`src/rtl/fetch_pkg.sv`:
```
// Shared fetch-stage constants: boot ROM window, NOP encoding and FSM states.
package fetch_pkg;

    localparam logic [31:0] RESET_VECTOR_DEFAULT = 32'hBFC00000;
    localparam logic [31:0] ROM_LAST_DEFAULT     = 32'hBFC00FFF;
    localparam logic [31:0] NOP_INSTR            = 32'h00000013;

    typedef enum logic [1:0] {
        ST_BOOT  = 2'd0,
        ST_RUN   = 2'd1,
        ST_FAULT = 2'd2
    } fetch_state_e;

endpackage

```
`src/rtl/if_id_reg.sv`:
```
// IF/ID pipeline register: flush loads a NOP bubble, stall holds, otherwise loads the fetch.
// One-cycle latency; flush has priority over stall.
module if_id_reg
    import fetch_pkg::*;
#(
    parameter int unsigned ADDRESS_WIDTH     = 32,
    parameter int unsigned INSTRUCTION_WIDTH = 32
) (
    input  logic                         clk,
    input  logic                         rst,
    input  logic                         stall,
    input  logic                         flush,
    input  logic [ADDRESS_WIDTH-1:0]     pc_f,
    input  logic [ADDRESS_WIDTH-1:0]     pc_plus4_f,
    input  logic [INSTRUCTION_WIDTH-1:0] instr_f,
    output logic [ADDRESS_WIDTH-1:0]     pc_d,
    output logic [ADDRESS_WIDTH-1:0]     pc_plus4_d,
    output logic [INSTRUCTION_WIDTH-1:0] instr_d,
    output logic                         valid_d
);

    localparam logic [INSTRUCTION_WIDTH-1:0] NOP = INSTRUCTION_WIDTH'(NOP_INSTR);

    logic [ADDRESS_WIDTH-1:0]     pc_q, pc_d_nxt;
    logic [ADDRESS_WIDTH-1:0]     pc_plus4_q, pc_plus4_d_nxt;
    logic [INSTRUCTION_WIDTH-1:0] instr_q, instr_d_nxt;
    logic                         valid_q, valid_d_nxt;

    always_comb begin
        pc_d_nxt       = pc_q;
        pc_plus4_d_nxt = pc_plus4_q;
        instr_d_nxt    = instr_q;
        valid_d_nxt    = valid_q;
        if (flush) begin
            pc_d_nxt       = '0;
            pc_plus4_d_nxt = '0;
            instr_d_nxt    = NOP;
            valid_d_nxt    = 1'b0;
        end else if (!stall) begin
            pc_d_nxt       = pc_f;
            pc_plus4_d_nxt = pc_plus4_f;
            instr_d_nxt    = instr_f;
            valid_d_nxt    = 1'b1;
        end
    end

    always_ff @(posedge clk) begin
        if (rst) begin
            pc_q       <= '0;
            pc_plus4_q <= '0;
            instr_q    <= NOP;
            valid_q    <= 1'b0;
        end else begin
            pc_q       <= pc_d_nxt;
            pc_plus4_q <= pc_plus4_d_nxt;
            instr_q    <= instr_d_nxt;
            valid_q    <= valid_d_nxt;
        end
    end

    assign pc_d       = pc_q;
    assign pc_plus4_d = pc_plus4_q;
    assign instr_d    = instr_q;
    assign valid_d    = valid_q;

endmodule

```
`src/rtl/pc_fetch_unit.sv`:
```
// Fetch stage: PC sequencing with redirect/stall, boot ROM bounds checking into a sticky
// FAULT state, and a count of valid instructions handed to decode. A = PCF combinationally.
module pc_fetch_unit
    import fetch_pkg::*;
#(
    parameter int unsigned              ADDRESS_WIDTH     = 32,
    parameter int unsigned              INSTRUCTION_WIDTH = 32,
    parameter logic [ADDRESS_WIDTH-1:0] RESET_VECTOR      = ADDRESS_WIDTH'(fetch_pkg::RESET_VECTOR_DEFAULT),
    parameter logic [ADDRESS_WIDTH-1:0] ROM_LAST          = ADDRESS_WIDTH'(fetch_pkg::ROM_LAST_DEFAULT)
) (
    input  logic                         clk,
    input  logic                         rst,
    input  logic                         StallF,
    input  logic                         StallD,
    input  logic                         FlushD,
    input  logic                         PCSrcE,
    input  logic [ADDRESS_WIDTH-1:0]     PCTargetE,
    output logic [ADDRESS_WIDTH-1:0]     A,
    input  logic [INSTRUCTION_WIDTH-1:0] RD,
    output logic [ADDRESS_WIDTH-1:0]     PCD,
    output logic [ADDRESS_WIDTH-1:0]     PCPlus4D,
    output logic [INSTRUCTION_WIDTH-1:0] InstrD,
    output logic                         ValidD,
    output logic                         FetchFault,
    output logic [31:0]                  InstrCount
);

    // Bounds are compared one bit wider so a PC+4 that wraps still reads as out of range.
    localparam logic [ADDRESS_WIDTH:0] ROM_LO_EXT = {1'b0, RESET_VECTOR};
    localparam logic [ADDRESS_WIDTH:0] ROM_HI_EXT = {1'b0, ROM_LAST} - (ADDRESS_WIDTH+1)'(3);

    fetch_state_e               state_q, state_d;
    logic [ADDRESS_WIDTH-1:0]   pc_q, pc_d;
    logic                       fault_q, fault_d;
    logic [31:0]                instr_count_q, instr_count_d;

    logic [ADDRESS_WIDTH:0]     pc_plus4_ext;
    logic [ADDRESS_WIDTH-1:0]   pc_plus4;
    logic                       target_bad;
    logic                       seq_overflow;
    logic                       d_flush;
    logic                       d_stall;

    assign pc_plus4_ext = {1'b0, pc_q} + (ADDRESS_WIDTH+1)'(4);
    assign pc_plus4     = pc_plus4_ext[ADDRESS_WIDTH-1:0];
    assign seq_overflow = pc_plus4_ext > ROM_HI_EXT;
    assign target_bad   = (PCTargetE[1:0] != 2'b00)
                       || ({1'b0, PCTargetE} < ROM_LO_EXT)
                       || ({1'b0, PCTargetE} > ROM_HI_EXT);

    always_comb begin
        state_d       = state_q;
        pc_d          = pc_q;
        fault_d       = fault_q;
        instr_count_d = instr_count_q;
        d_flush       = 1'b1;
        d_stall       = StallD;
        unique case (state_q)
            ST_BOOT: begin
                state_d = ST_RUN;
                pc_d    = RESET_VECTOR;
            end
            ST_RUN: begin
                d_flush = FlushD;
                if (PCSrcE) begin
                    if (target_bad) begin
                        state_d = ST_FAULT;
                        fault_d = 1'b1;
                        d_flush = 1'b1;
                    end else begin
                        pc_d = PCTargetE;
                    end
                end else if (!StallF) begin
                    // The last ROM word still goes to decode; only the step past it faults.
                    if (seq_overflow) begin
                        state_d = ST_FAULT;
                        fault_d = 1'b1;
                    end else begin
                        pc_d = pc_plus4;
                    end
                end
            end
            ST_FAULT: begin
                fault_d = 1'b1;
            end
            default: begin
                state_d = ST_FAULT;
                fault_d = 1'b1;
            end
        endcase
        if (!d_flush && !d_stall) begin
            instr_count_d = instr_count_q + 32'd1;
        end
    end

    always_ff @(posedge clk) begin
        if (rst) begin
            state_q       <= ST_BOOT;
            pc_q          <= RESET_VECTOR;
            fault_q       <= 1'b0;
            instr_count_q <= '0;
        end else begin
            state_q       <= state_d;
            pc_q          <= pc_d;
            fault_q       <= fault_d;
            instr_count_q <= instr_count_d;
        end
    end

    if_id_reg #(
        .ADDRESS_WIDTH     (ADDRESS_WIDTH),
        .INSTRUCTION_WIDTH (INSTRUCTION_WIDTH)
    ) u_if_id_reg (
        .clk        (clk),
        .rst        (rst),
        .stall      (d_stall),
        .flush      (d_flush),
        .pc_f       (pc_q),
        .pc_plus4_f (pc_plus4),
        .instr_f    (RD),
        .pc_d       (PCD),
        .pc_plus4_d (PCPlus4D),
        .instr_d    (InstrD),
        .valid_d    (ValidD)
    );

    assign A          = pc_q;
    assign FetchFault = fault_q;
    assign InstrCount = instr_count_q;

endmodule

```
`config.mk`:
```
export PLATFORM = ihp-sg13g2
export DESIGN_NAME = pc_fetch_unit
export DESIGN_NICKNAME = d
export VERILOG_FILES = /design/src/rtl/fetch_pkg.sv /design/src/rtl/if_id_reg.sv /design/src/rtl/pc_fetch_unit.sv
export SDC_FILE = /design/constraint.sdc
export NUM_CORES = 1
export LEC_CHECK = 0
export BUFFER_PORTS_ARGS = -buffer_cell sg13g2_buf_2
export CAP_MARGIN = 5
export CORE_UTILIZATION = 59
export DETAILED_ROUTE_END_ITERATION = 10
export MAX_ROUTING_LAYER = Metal4
export PLACE_DENSITY = 0.95
export SYNTH_ARGS = -nofsm -noshare
export SYNTH_HDL_FRONTEND = slang
export SYNTH_SLANG_ARGS = --single-unit
export TNS_END_PERCENT = 50
```
`constraint.sdc`:
```
create_clock -name clk -period 4.3 [get_ports clk]
set_input_delay 0.86 -clock clk [delete_from_list [all_inputs] [get_ports clk]]
set_output_delay 0.86 -clock clk [all_outputs]
set_load 0.02 [all_outputs]
```
### Word level (Yosys, flattened, before mapping)

Cells that the tools add are included.

* register bits after elaboration: 164
* input port bits: 70
* output and inout port bits: 162
* word-level logic and storage cells: 52

* add/sub/neg operators: 2
* magnitude comparators: 3
* equal/unequal tests: 7
* mux-type cells: 18
* bitwise gates (word level): 2
* reduce and logical (&&, ||, !) cells: 12

Operators by type and width (number)
* 2-to-1 mux 32 bit: 4
* one-hot mux 32 bit (2 select lines): 1
* adder 32 x 3 -> 33 bit, second input constant: 1
* greater-than comparator 33 x 32 -> 1 bit, second input constant: 1
* adder 32 x 1 -> 32 bit, second input constant: 1
* greater-than comparator 32 bit, second input constant: 1
* less-than comparator 32 bit, second input constant: 1
* inequality test 3 bit, second input constant: 5
* AND reduction 4 bit: 3
* 2-to-1 mux 2 bit: 4
* 2-to-1 mux 1 bit: 7
* one-hot mux 2 bit (3 select lines): 1
* nonzero test 2 bit: 2
* == test 2 x 1 -> 1 bit, second input constant: 1
* == test 2 bit, second input constant: 1
* zero test 1 bit: 2
* zero test 2 bit: 1
* logical OR 1 bit: 2
* NOT 1 bit: 2
* one-hot mux 1 bit (2 select lines): 1
* OR reduction 2 bit: 1
* logical AND 1 bit: 1

### Depth between registers and ports, before layout

Gate-level depths: netlist of run 1.

* depth in word-level cells: 8
* mapped depth: 12
* depth with buffers taken out: 7

### Cells and area by module

Synthesis of run 1 repeated with hierarchy kept, for this count alone.

* cells, all modules: 936
* area, all modules: 15899.4 µm²

By module, submodules not included
* if_id_reg: times used 1, cells each 422, area an instance 8108.6 µm², seq. area each 4751.9 µm²
* pc_fetch_unit: times used 1, cells each 514, area an instance 7790.9 µm², seq. area each 3282.2 µm²

### Worst setup path after synthesis of run 1

OpenSTA, ideal clock, no wires.

* kind: input to register
* from: in StallD
* to: reg instr_count_q[31], in the netlist InstrCount[31]
* library setup time: 118 ps
* arrival time: 2089 ps
* data required time: 4182 ps
* setup slack: 2093 ps
* stages on the path: 9
* buffers on the path: 2
* cell sequence: buf_8 nor2_2 nand4_1 buf_2 nor4_2 nand4_1 nor4_2 nand2_1 mux2_1

* longest elaborated chain between the ends: 2

Ends and longest elaborated chain
* from (decl): line pc_fetch_unit.sv:14 `input logic StallD,`
* zero test 1 bit: line pc_fetch_unit.sv:91 `if (!d_flush && !d_stall) begin`
* logical AND 1 bit: line pc_fetch_unit.sv:91
* to (signal assigned): line pc_fetch_unit.sv:106 `instr_count_q <= instr_count_d;`
* to (decl): line pc_fetch_unit.sv:35 `logic [31:0] instr_count_q, instr_count_d;`

No other way between the ends.
A chain may end at the register's enable or synchronous reset.

### Worst setup path after layout of run 1

* from: reg pc_q[3], in the netlist A[3]
* to: reg pc_q[9], in the netlist A[9]

* longest elaborated chain between the ends: 5
* elaborated cells on any way between the ends: 8
* classes of those cells: 1 x add/sub; 1 x order compare; 1 x eq/ne; 4 x mux; 1 x reduce/logical

Ends and longest elaborated chain
* from (decl): line pc_fetch_unit.sv:33 `logic [ADDRESS_WIDTH-1:0] pc_q, pc_d;`
* from (signal assigned): line pc_fetch_unit.sv:104 `pc_q <= pc_d;`
* adder 32 x 3 -> 33 bit *: line pc_fetch_unit.sv:44 `assign pc_plus4_ext = {1'b0, pc_q} + (ADDRESS_WIDTH+1)'(4);`
* branches (longest 4 deep; another with greater-than comparator 33 x 32 -> 1 bit)

Every way passes the cells marked *. The select of a mux whose other input is x is not followed.

==> impl_metrics.csv, run 1 <==
group,metric,value,unit
critical_path,cp_bufs_invs,2,
clock_network,clk-insertion-delay-late,0.37,ns
route,post_drt_via_cell_ratio,5.98,
critical_path,worstSetupPathType,"flop to flop",
power_and_ir_drop,vdd_drop_max,5.42,mV
clock_network,cts.sinks,162,
die,die_width,198,um
sta,final_max_slew_viol_count,0,
hold_path,hold_path.class,"flop to flop",
critical_path,timing.critical_path.required,4.55,ns
placed_design,placed_cells,1370,
sta,totalNegativeSetupSlack,0,ns
placed_design,dp.final_hpwl,29.5,mm
cells_and_area,final_area,0.0203,mm2
cells_and_area,layout.filler_cells,977,
outcome,status,"finished with violations",
critical_path,crit_path_cell_trace,"and2_1 -> nand4_1 -> o21ai_1 -> o21ai_1 -> a21oi_1 -> buf_1 -> buf_1 -> nand4_1 -> a21o_1",
placed_design,place.gp.congestion,0.712,
cells_and_area,layout.cells.non_filler,1421,
yosys,yosysTopAreaCell,"dfrbpq_1",
route,via_count,8495,
die,io_pins,232,
cells_and_area,final_layout_size_suffix_gt1_frac,0.203,
flow_run,maximum_capacitance_violations,0,
sta,worst_clock_skew,0.00729,ns
yosys,top_area_cell_type_share_of_the_netlist_area,0.505,
power_and_ir_drop,cellPowerDensity,190,mW/mm2
sta,fanout_violations,1,
sta,final_critical_path_setup_slack,1.57,ns
sta,setup_repair_after_global_routing_missed_its_margin,"no",
critical_path,critical_path.reg2reg.startpoint,"A[3]",
yosys,ys_dominant_reg_cell,"dfrbpq_1",
critical_path,crit_path_end_kind,"flop",
global_route,vias_in_the_first_global_route,8347,
critical_path,cpPeakStageDelay,0.36,ns
sta,slew_headroom,0.801,
yosys,ys.warnings.count,1,
route,routedWlPerCell,27.9,um
global_route,grt_use_metal4,0.0148,
die,floorplan.core_area,0.0258,mm2
route,initialDrtViolationCount,611,
critical_path,critPathSlowestCell,"a21oi_1",
clock_network,tritoncts,"built",
yosys,postSynthCellCount,988,
route,detail_route.wirelength,39.6,mm
die,start_util,0.609,
route,detail_route.first_pass.iterations,6,
clock_network,ctsRootBufferMaster,"buf_8",
global_route,grt_antenna_before_repair,0,
global_route,grt_util_all_layers,0.183,
clock_network,cts_inserted_buffers,49,
route,postRouteAntennaNets,0,
yosys,synthesis.area_per_instance,15.9,um2
global_route,metal2_usage,0.336,
critical_path,cp-start-kind,"flop",
sta,final.period_utilization,0.636,
placed_design,placement.cell_area,0.0188,mm2
global_route,grt_first_pass_wirelength,59.8,mm
route,remaining_drc_errors,0,
critical_path,timing.critical_path.from,"A[3]",
yosys,synth.ff_latch_count,162,
power_and_ir_drop,power.static_leakage,500,nW
die,die-area,0.0393,mm2
critical_path,crit_family,"compound AO/OA/AOI/OAI gates",
global_route,grt_busiest_layer,"Metal2",
die,placement_rows,42,
outcome,failed_checks,"max-fanout violations",
cells_and_area,multiInputGateArea,0.00682,mm2
yosys,post_synth_instance_area,0.0157,mm2
critical_path,endpoint_arrival_time_on_the_critical_path,2.99,ns
cells_and_area,most_common_library_cell_in_the_layout_ignoring_fill_and_taps,"buf_2",
cells_and_area,layout_nets,1491,
clock_network,ctsHtreeMaxLevel,5,
hold_path,holdCritStartpoint,"u_if_id_reg.instr_d[25]",
critical_path,maximum_fanout_encountered_on_the_critical_timing_path,8,
global_route,gr-usage-metal3,0.196,
global_route,grt.overflow.total,0,
clock_network,clk_transition_reported_paths,0.03,ns
clock_network,clockBufferDepth,3,
die,die_h,198,um
sta,final.hold.worst_slack,0.307,ns
clock_network,cts-hold-fix-buffers,0,
cells_and_area,area.sequential,0.00794,mm2
sta,worst-slew-pin-transition,0.498,ns
cells_and_area,antennaDiodeCount,0,
power_and_ir_drop,power.total,3.85,mW
yosys,synth_cell_types,34,
placed_design,detailedPlace.worstSlack,1.31,ns
clock_network,ctsResizeCount,0,
cells_and_area,core_occupancy_in_the_finished_layout,0.785,
yosys,yosysSeqAreaShare,0.505,
die,tap_cells,0,
yosys,synth.top_cells.by_area,"dfrbpq_1 (50%), nor2_1 (8.1%), a21oi_1 (5.7%), nor2b_1 (3.6%), buf_1 (2.9%)",
sta,layout_min_cycle_time,2.73,ns
cells_and_area,layout.cells.most_common_list,"buf_2 (231), nor2_1 (175), dfrbpq_1 (162), tiehi (162), a21oi_1 (99)",
sta,maxClockFrequency,366,MHz
sta,report.final.setup_viol,0,
placed_design,numPortBuffers,231,
sta,finalHoldViolCount,0,
cells_and_area,areaGrowthSynthToFinish,28.9,%
global_route,pin_count_of_the_biggest_net_entering_global_routing,17,
clock_network,cts.repair_timing.setup_buffer_count,0,
==> power breakdown <==
part | internal, mW | switching [mW]
sequential | 2.04 | 0.0106
clock | 1.10 | 0.500
combinational | 0.0637 | 0.126
total | 3.21 | 0.636
==> cell type report <==
cell class	count	area share
Inverter	19	0.00510
Tie cell	162	0.0580
Sequential cell	162	0.391
Multi-Input combinational cell	710	0.337
Clock inverter	2	0.000537
Clock buffer	49	0.0742
Timing Repair Buffer	317	0.134
==> synth_stat cells (7+ instances only) <==
cell      count
o21ai_1      34
nor2b_1      63
xor2_1       30
nor4_1       11
nand3b_1     11
nor2_1      175
nand4_1      32
nand2b_1     23
mux2_1        7
dfrbpq_1    162
xnor2_1      23
nand2_1      51
and3_1        7
and4_1        7
nand3_1      37
nor3_1       20
and2_1       23
buf_2        22
a21oi_1      99
buf_4         7
inv_1        19
a21o_1       15
a221oi_1     15
buf_1        63
or3_1         7
==> flip-flops by register name, indices dropped and copies added, names as in the netlist <==
name                    cells
A                          32
FetchFault                  1
InstrCount                 32
state_q                     2
u_if_id_reg.instr_d        32
u_if_id_reg.pc_d           30
u_if_id_reg.pc_plus4_d     32
u_if_id_reg.valid_d         1
==> per-layer routing <==
layer	vias to the layer above	wire length [um]
Metal5	-	0
Metal4	0	3550
Metal3	485	16800
Metal2	3853	19300
Metal1	4157	-
==> worst reg2reg max path, stage delays in order, from the launching register on <==
cell and delay (ns):
dfrbpq_1 0.30, and2_1 0.26, nand4_1 0.34, o21ai_1 0.27, o21ai_1 0.19, a21oi_1 0.36, buf_1 0.27, buf_1 0.24
nand4_1 0.22, a21o_1 0.17
==> final timing paths <==
kind | end | slack, ns | cells after the start
worst min-delay path | u_if_id_reg.instr_d[25] | 0.31 | 2
worst max register to register | A[9] | 1.57 | 9
worst max-delay path | A[9] | 1.57 | 9
worst min register to register | u_if_id_reg.instr_d[25] | 0.31 | 2
==> kinds of logic after synthesis <==
family	share of synthesized area
and+or+nand+nor	0.268
muxes	0.00808
other	0.000462
buffers and inverters	0.0608
AOI/OAI and AO/OA	0.109
xor gates and xnor gates	0.0489
DFF	0.505
No activity file was read; power rests on OpenSTA's default activity.
==> run 2, diff against run 1 <==
--- a/config.mk
+++ b/config.mk
@@ -7,10 +7,10 @@
 export LEC_CHECK = 0
 export BUFFER_PORTS_ARGS = -buffer_cell sg13g2_buf_2
 export CAP_MARGIN = 5
-export CORE_UTILIZATION = 59
+export CORE_UTILIZATION = 49
 export DETAILED_ROUTE_END_ITERATION = 10
 export MAX_ROUTING_LAYER = Metal4
-export PLACE_DENSITY = 0.95
+export PLACE_DENSITY = 0.89
 export SYNTH_ARGS = -nofsm -noshare
 export SYNTH_HDL_FRONTEND = slang
 export SYNTH_SLANG_ARGS = --single-unit
==> constraint.sdc (replaced) <==
create_clock -name clk -period 2.2 [get_ports clk]
set_input_delay 0.44 -clock clk [delete_from_list [all_inputs] [get_ports clk]]
set_output_delay 0.44 -clock clk [all_outputs]
set_load 0.02 [all_outputs]
==> run 2 against run 1 <==
Against the previous run: the flow still finishes with violations (max-fanout violations); clock-buffer cell count unchanged; worst setup slack worse by 1.5 ns; non-clock buffer count up 35; sequential share of layout area down 0.56 points; clock power up 97%; first-iteration DRC count down 18%; final cell count up 2.5%; core utilization down 14 points; routed wire length down 0.85%; largest cell class unchanged; largest power group unchanged; highest routed layer unchanged.
==> impl_metrics.csv, run 2 (synthesized netlist as in run 1, its figures left out) <==
group,metric,value,unit
outcome,status,"finished with violations",
outcome,failed_checks,"max-fanout violations",
die,tap_cells,0,
critical_path,endpoint_arrival_time_on_the_critical_path,2.37,ns
critical_path,path_depth,9,
cells_and_area,final_layout_size_suffix_gt1_frac,0.207,
clock_network,cts.sinks,162,
route,postRouteAntennaNets,0,
critical_path,critical_path.reg2reg.startpoint,"A[21]",
cells_and_area,areaGrowthSynthToFinish,30.8,%
route,remaining_drc_errors,0,
global_route,grt_antenna_before_repair,0,
clock_network,ctsHtreeMaxLevel,5,
critical_path,cp_bufs_invs,2,
cells_and_area,layout_nets,1526,
critical_path,r2r_setup_slack,0.07,ns
sta,layout_min_cycle_time,2.13,ns
sta,worst-slew-pin-transition,0.511,ns
route,routedWlPerCell,27.0,um
critical_path,crit-reg2reg-capture,"A[13]",
clock_network,ctsRootBufferMaster,"buf_8",
critical_path,maximum_fanout_encountered_on_the_critical_timing_path,8,
placed_design,placement.cell_area,0.0190,mm2
clock_network,cts.repair_timing.setup_buffer_count,0,
clock_network,cts-hold-fix-buffers,0,
critical_path,critPathMostFrequentCell,"o21ai_1",
sta,totalNegativeSetupSlack,0,ns
critical_path,timing.critical_path.required,2.44,ns
hold_path,hold_path.class,"input port to flop",
sta,maxClockFrequency,469,MHz
global_route,grt_util_all_layers,0.155,
critical_path,cp-start-kind,"flop",
die,floorplan.core_area,0.0317,mm2
sta,final_max_slew_viol_count,0,
placed_design,dp.final_hpwl,30.9,mm
critical_path,critPathSlowestCell,"dfrbpq_1",
clock_network,clk-insertion-delay-late,0.37,ns
sta,report.final.setup_viol,0,
route,initialDrtViolationCount,500,
sta,fanout_violations,1,
route,via_count,8359,
cells_and_area,final_area,0.0206,mm2
critical_path,timing.critical_path.to,"A[13]",
critical_path,r2r_cells,9,
route,routed-wl-metal3,17.4,mm
global_route,pin_count_of_the_biggest_net_entering_global_routing,17,
critical_path,crit_path_cell_trace,"nand4_1 -> nor2_1 -> a21oi_1 -> o21ai_1 -> a21o_1 -> buf_4 -> buf_1 -> nor3_1 -> o21ai_1",
global_route,grt_first_pass_wirelength,58.9,mm
critical_path,timing.critical_path.from,"A[21]",
sta,slew_headroom,0.796,
critical_path,crit_path_end_kind,"flop",
critical_path,crit_family,"compound AO/OA/AOI/OAI gates",
clock_network,clockBufferDepth,3,
sta,finalHoldViolCount,0,
critical_path,cpPeakStageDelay,0.30,ns
critical_path,worstSetupPathType,"flop to flop",
clock_network,clk_transition_reported_paths,0.03,ns
cells_and_area,antennaDiodeCount,0,
power_and_ir_drop,cellPowerDensity,367,mW/mm2
route,detail_route.first_pass.iterations,4,
sta,final.period_utilization,0.969,
global_route,vias_in_the_first_global_route,8288,
power_and_ir_drop,power.static_leakage,821,nW
die,die_h,214,um
sta,worst_clock_skew,0.00600,ns
clock_network,tritoncts,"built",
route,routedLengthmetal2,19.6,mm
placed_design,numPortBuffers,231,
global_route,grt.overflow.total,0,
route,detail_route.wirelength,39.3,mm
cells_and_area,layout.cells.most_common_list,"buf_2 (242), nor2_1 (175), dfrbpq_1 (162), tiehi (162), buf_1 (108)",
clock_network,cts_inserted_buffers,49,
die,die_width,214,um
sta,setup_repair_after_global_routing_missed_its_margin,"no",
die,io_pins,232,
placed_design,place.gp.congestion,0.695,
die,placement_rows,47,
route,metal4_length,2.30,mm
flow_run,maximum_capacitance_violations,0,
power_and_ir_drop,vdd_drop_max,9.43,mV
cells_and_area,most_common_library_cell_in_the_layout_ignoring_fill_and_taps,"buf_2",
die,die-area,0.0459,mm2
die,start_util,0.496,
route,post_drt_via_cell_ratio,5.74,
==> run 2: cell count changes in the layout (fill, tap and decap cells not counted), sizes merged <==
cell / before / now
buf: 366 / 401
==> run 2: metal layers <==
metal   part of all wire  track usage
Metal4             0.059      0.00551
Metal2              0.50        0.281
Metal3              0.44        0.172
Metal5                 0            -
==> run 2: worst min path at each step <==
stage                                         to  slack (ns)                start  cells past startpoint
final                     u_if_id_reg.instr_d[4]        0.28                RD[4]                      3
after global routing      u_if_id_reg.instr_d[4]        0.27                RD[4]                      3
after CTS                 u_if_id_reg.instr_d[4]        0.26                RD[4]                      3
after detailed placement     u_if_id_reg.valid_d        0.29  u_if_id_reg.valid_d                      2
after global placement       u_if_id_reg.valid_d        0.29  u_if_id_reg.valid_d                      2
after floorplan                             A[0]        0.27                 A[0]                      1
==> run 2: cell type report <==
cell class / instances / area, um2
Sequential cell: 162 / 7940
Clock buffer: 49 / 1500
Clock inverter: 2 / 10.9
Inverter: 19 / 103
Fill cell: 1587 / 11200
Multi-Input combinational cell: 710 / 6830
Timing Repair Buffer: 352 / 3010
Tie cell: 162 / 1180
==> run 2: timing repair <==
item / 4_1_cts / 5_1_grt
endpoints found under the setup margin: 0 / 4
gates resized for setup: 0 / 1
endpoints found under the hold margin: 0 / 0
==> run 2: where the power goes <==
| part | switching, mW | total (mW) | internal, mW |
|---|---|---|---|
| logic | 0.249 | 0.384 | 0.135 |
| registers | 0.0160 | 4.01 | 3.99 |
| clock network | 0.995 | 3.15 | 2.16 |
| total | 1.26 | 7.55 | 6.28 |
==> run 2: per-stage QoR <==
stage,utilization,setup slack (ns),std cells,hold WS [ns],power [mW]
floorplan,-,0.413,1149,0.271,4.27
global placement,0.600,0.153,1405,0.285,4.40
detailed placement,0.600,0.0955,1405,0.288,4.41
CTS,0.648,0.162,1456,0.258,7.56
global route,0.648,0.0104,1456,0.272,7.74
finish,0.648,0.0673,1456,0.283,7.55
==> run 2: tightest hold or removal path: stages <==
cell and delay [ns]:
buf_2 0.05, o21ai_1 0.06, nand2b_1 0.04
==> run 3, diff against run 2 <==
--- a/config.mk
+++ b/config.mk
@@ -11,6 +11,7 @@
 export DETAILED_ROUTE_END_ITERATION = 10
 export MAX_ROUTING_LAYER = Metal4
 export PLACE_DENSITY = 0.89
+export REMOVE_ABC_BUFFERS = 1
 export SYNTH_ARGS = -nofsm -noshare
 export SYNTH_HDL_FRONTEND = slang
 export SYNTH_SLANG_ARGS = --single-unit
==> run 3 against run 2 <==
Against the previous run: the run still ends with max-fanout violations unresolved; worst hold slack lost 0.0052 ns; final area decreased by 0.26%; clock power hardly changed; worst setup slack improved by 0.19 ns; first-iteration DRC count up 8.0%; core utilization fell by 0.17 points; total power down 0.21%; critical endpoint is now A[27]; via count shrank 1.9%; maximum frequency grew 10%; non-clock buffer count decreased by 6; die area unchanged; global-route usage fell by 0.42 points.
==> impl_metrics.csv, run 3 (synthesized netlist as in run 1, its figures left out) <==
group,metric,value,unit
cells_and_area,area.sequential,0.00794,mm2
global_route,grt_first_pass_wirelength,57.5,mm
die,start_util,0.496,
route,metal4_length,2.44,mm
clock_network,clockBufferDepth,3,
cells_and_area,layout.filler_cells,1583,
critical_path,maximum_fanout_encountered_on_the_critical_timing_path,8,
route,remaining_drc_errors,0,
critical_path,cp-start-kind,"flop",
critical_path,timing.critical_path.required,2.44,ns
critical_path,endpoint_arrival_time_on_the_critical_path,2.17,ns
die,die_h,214,um
clock_network,cts.sinks,162,
hold_path,hold_path.class,"input port to flop",
clock_network,clk_transition_reported_paths,0.03,ns
critical_path,critPathSlowestCell,"nand4_1",
critical_path,crit-reg2reg-capture,"A[27]",
critical_path,crit_path_end_kind,"flop",
outcome,failed_checks,"max-fanout violations",
placed_design,placement.cell_area,0.0190,mm2
sta,setup_repair_after_global_routing_missed_its_margin,"no",
critical_path,critPathMostFrequentCell,"a22oi_1",
route,routedWlPerCell,26.2,um
route,post_drt_via_cell_ratio,5.66,
power_and_ir_drop,cellPowerDensity,367,mW/mm2
sta,slew_headroom,0.843,
route,via_count,8200,
die,io_pins,232,
route,postRouteAntennaNets,0,
route,routed-wl-metal3,16.2,mm
cells_and_area,multiInputGateArea,0.00682,mm2
clock_network,ctsHtreeMaxLevel,5,
route,detail_route.first_pass.iterations,5,
critical_path,crit_path_cell_trace,"nand4_1 -> nor4_1 -> a22oi_1 -> o21ai_1 -> a21oi_1 -> buf_2 -> buf_1 -> a21o_1 -> a22oi_1",
cells_and_area,final_layout_size_suffix_gt1_frac,0.204,
power_and_ir_drop,vdd_drop_max,12.5,mV
clock_network,ctsRootBufferMaster,"buf_8",
hold_path,timing.hold.worst_path_depth,3,
clock_network,clk-insertion-delay-late,0.37,ns
flow_run,maximum_capacitance_violations,0,
global_route,pin_count_of_the_biggest_net_entering_global_routing,17,
route,routedLengthmetal2,19.4,mm
sta,maxClockFrequency,516,MHz
sta,final_max_slew_viol_count,0,
route,detail_route.wirelength,38.0,mm
critical_path,cpPeakStageDelay,0.28,ns
cells_and_area,layout_nets,1520,
die,floorplan.core_area,0.0317,mm2
hold_path,whs_endpoint,"u_if_id_reg.instr_d[4]",
sta,layout_min_cycle_time,1.94,ns
cells_and_area,antennaDiodeCount,0,
power_and_ir_drop,power.static_leakage,824,nW
die,die-area,0.0459,mm2
clock_network,cts_inserted_buffers,49,
sta,report.final.setup_viol,0,
sta,finalHoldViolCount,0,
cells_and_area,areaGrowthSynthToFinish,30.5,%
global_route,grt_antenna_before_repair,0,
cells_and_area,layout.cells.most_common_list,"buf_2 (236), nor2_1 (175), dfrbpq_1 (162), tiehi (162), buf_1 (107)",
die,tap_cells,0,
cells_and_area,most_common_library_cell_in_the_layout_ignoring_fill_and_taps,"buf_2",
placed_design,numPortBuffers,231,
critical_path,critical_path.reg2reg.startpoint,"A[19]",
clock_network,cts-hold-fix-buffers,0,
sta,fanout_violations,1,
critical_path,r2r_setup_slack,0.26,ns
sta,worst-slew-pin-transition,0.393,ns
cells_and_area,final_area,0.0205,mm2
clock_network,cts.repair_timing.setup_buffer_count,0,
outcome,status,"finished with violations",
clock_network,ctsResizeCount,0,
hold_path,holdCritStartpoint,"RD[4]",
sta,worst_clock_skew,0.00755,ns
clock_network,tritoncts,"built",
die,die_width,214,um
global_route,vias_in_the_first_global_route,8328,
route,initialDrtViolationCount,540,
placed_design,detailedPlace.worstSlack,0.0932,ns
sta,final.period_utilization,0.881,
critical_path,worstSetupPathType,"flop to flop",
die,placement_rows,47,
global_route,grt_util_all_layers,0.150,
placed_design,place.gp.congestion,0.674,
global_route,grt.overflow.total,0,
critical_path,r2r_cells,9,
sta,totalNegativeSetupSlack,0,ns
sta,final_critical_path_setup_slack,0.262,ns
placed_design,dp.final_hpwl,30.4,mm
[run 3: worst max path at each step]
| stage | start | to | slack (ns) |
|---|---|---|---|
| after floorplan | PCTargetE[26] | u_if_id_reg.pc_plus4_d[2] | -0.65 |
| after global placement | PCTargetE[26] | A[14] | 0.15 |
| after detailed placement | PCTargetE[27] | InstrCount[15] | 0.09 |
| after CTS | A[7] | A[27] | 0.30 |
| after global routing | A[10] | A[28] | 0.11 |
| final | A[19] | A[27] | 0.26 |
[run 3: power by group]
| group | switching [mW] | total (mW) | internal, mW |
|---|---|---|---|
| combinational | 0.250 | 0.381 | 0.131 |
| clock | 0.983 | 3.14 | 2.16 |
| sequential | 0.0159 | 4.01 | 3.99 |
| total | 1.25 | 7.53 | 6.28 |
[run 3: per-stage QoR]
step / power [mW] / hold WS [ns] / utilization / std cells
global placement: 4.40 / 0.290 / 0.599 / 1399
detailed placement: 4.41 / 0.297 / 0.599 / 1399
CTS: 7.54 / 0.258 / 0.647 / 1450
global route: 7.73 / 0.269 / 0.647 / 1450
floorplan: 4.21 / 0.333 / - / 1053
finish: 7.53 / 0.278 / 0.647 / 1450
[run 3: worst max-delay path: cells and delay by family (launching register included)]
family	cells	cell delay (ns)
AOI/OAI and AO/OA	5	0.67
DFF	1	0.27
buffers and inverters	2	0.31
and+or+nand+nor	2	0.56
[run 3: per-layer routing]
layer | share of wire | vias to the layer above | GRT usage
Metal5 | 0 | - | -
Metal4 | 0.064 | 0 | 0.00792
Metal3 | 0.43 | 343 | 0.163
Metal2 | 0.51 | 3633 | 0.277
Metal1 | - | 4224 | -
[run 3: layout make-up]
cell class | instances | area share
flip-flops and latches | 162 | 0.387
tie cells | 162 | 0.0573
multi-input cells | 710 | 0.333
inverters | 19 | 0.00504
repair buffers | 346 | 0.144
clock inverters | 2 | 0.000531
clock buffers | 49 | 0.0733
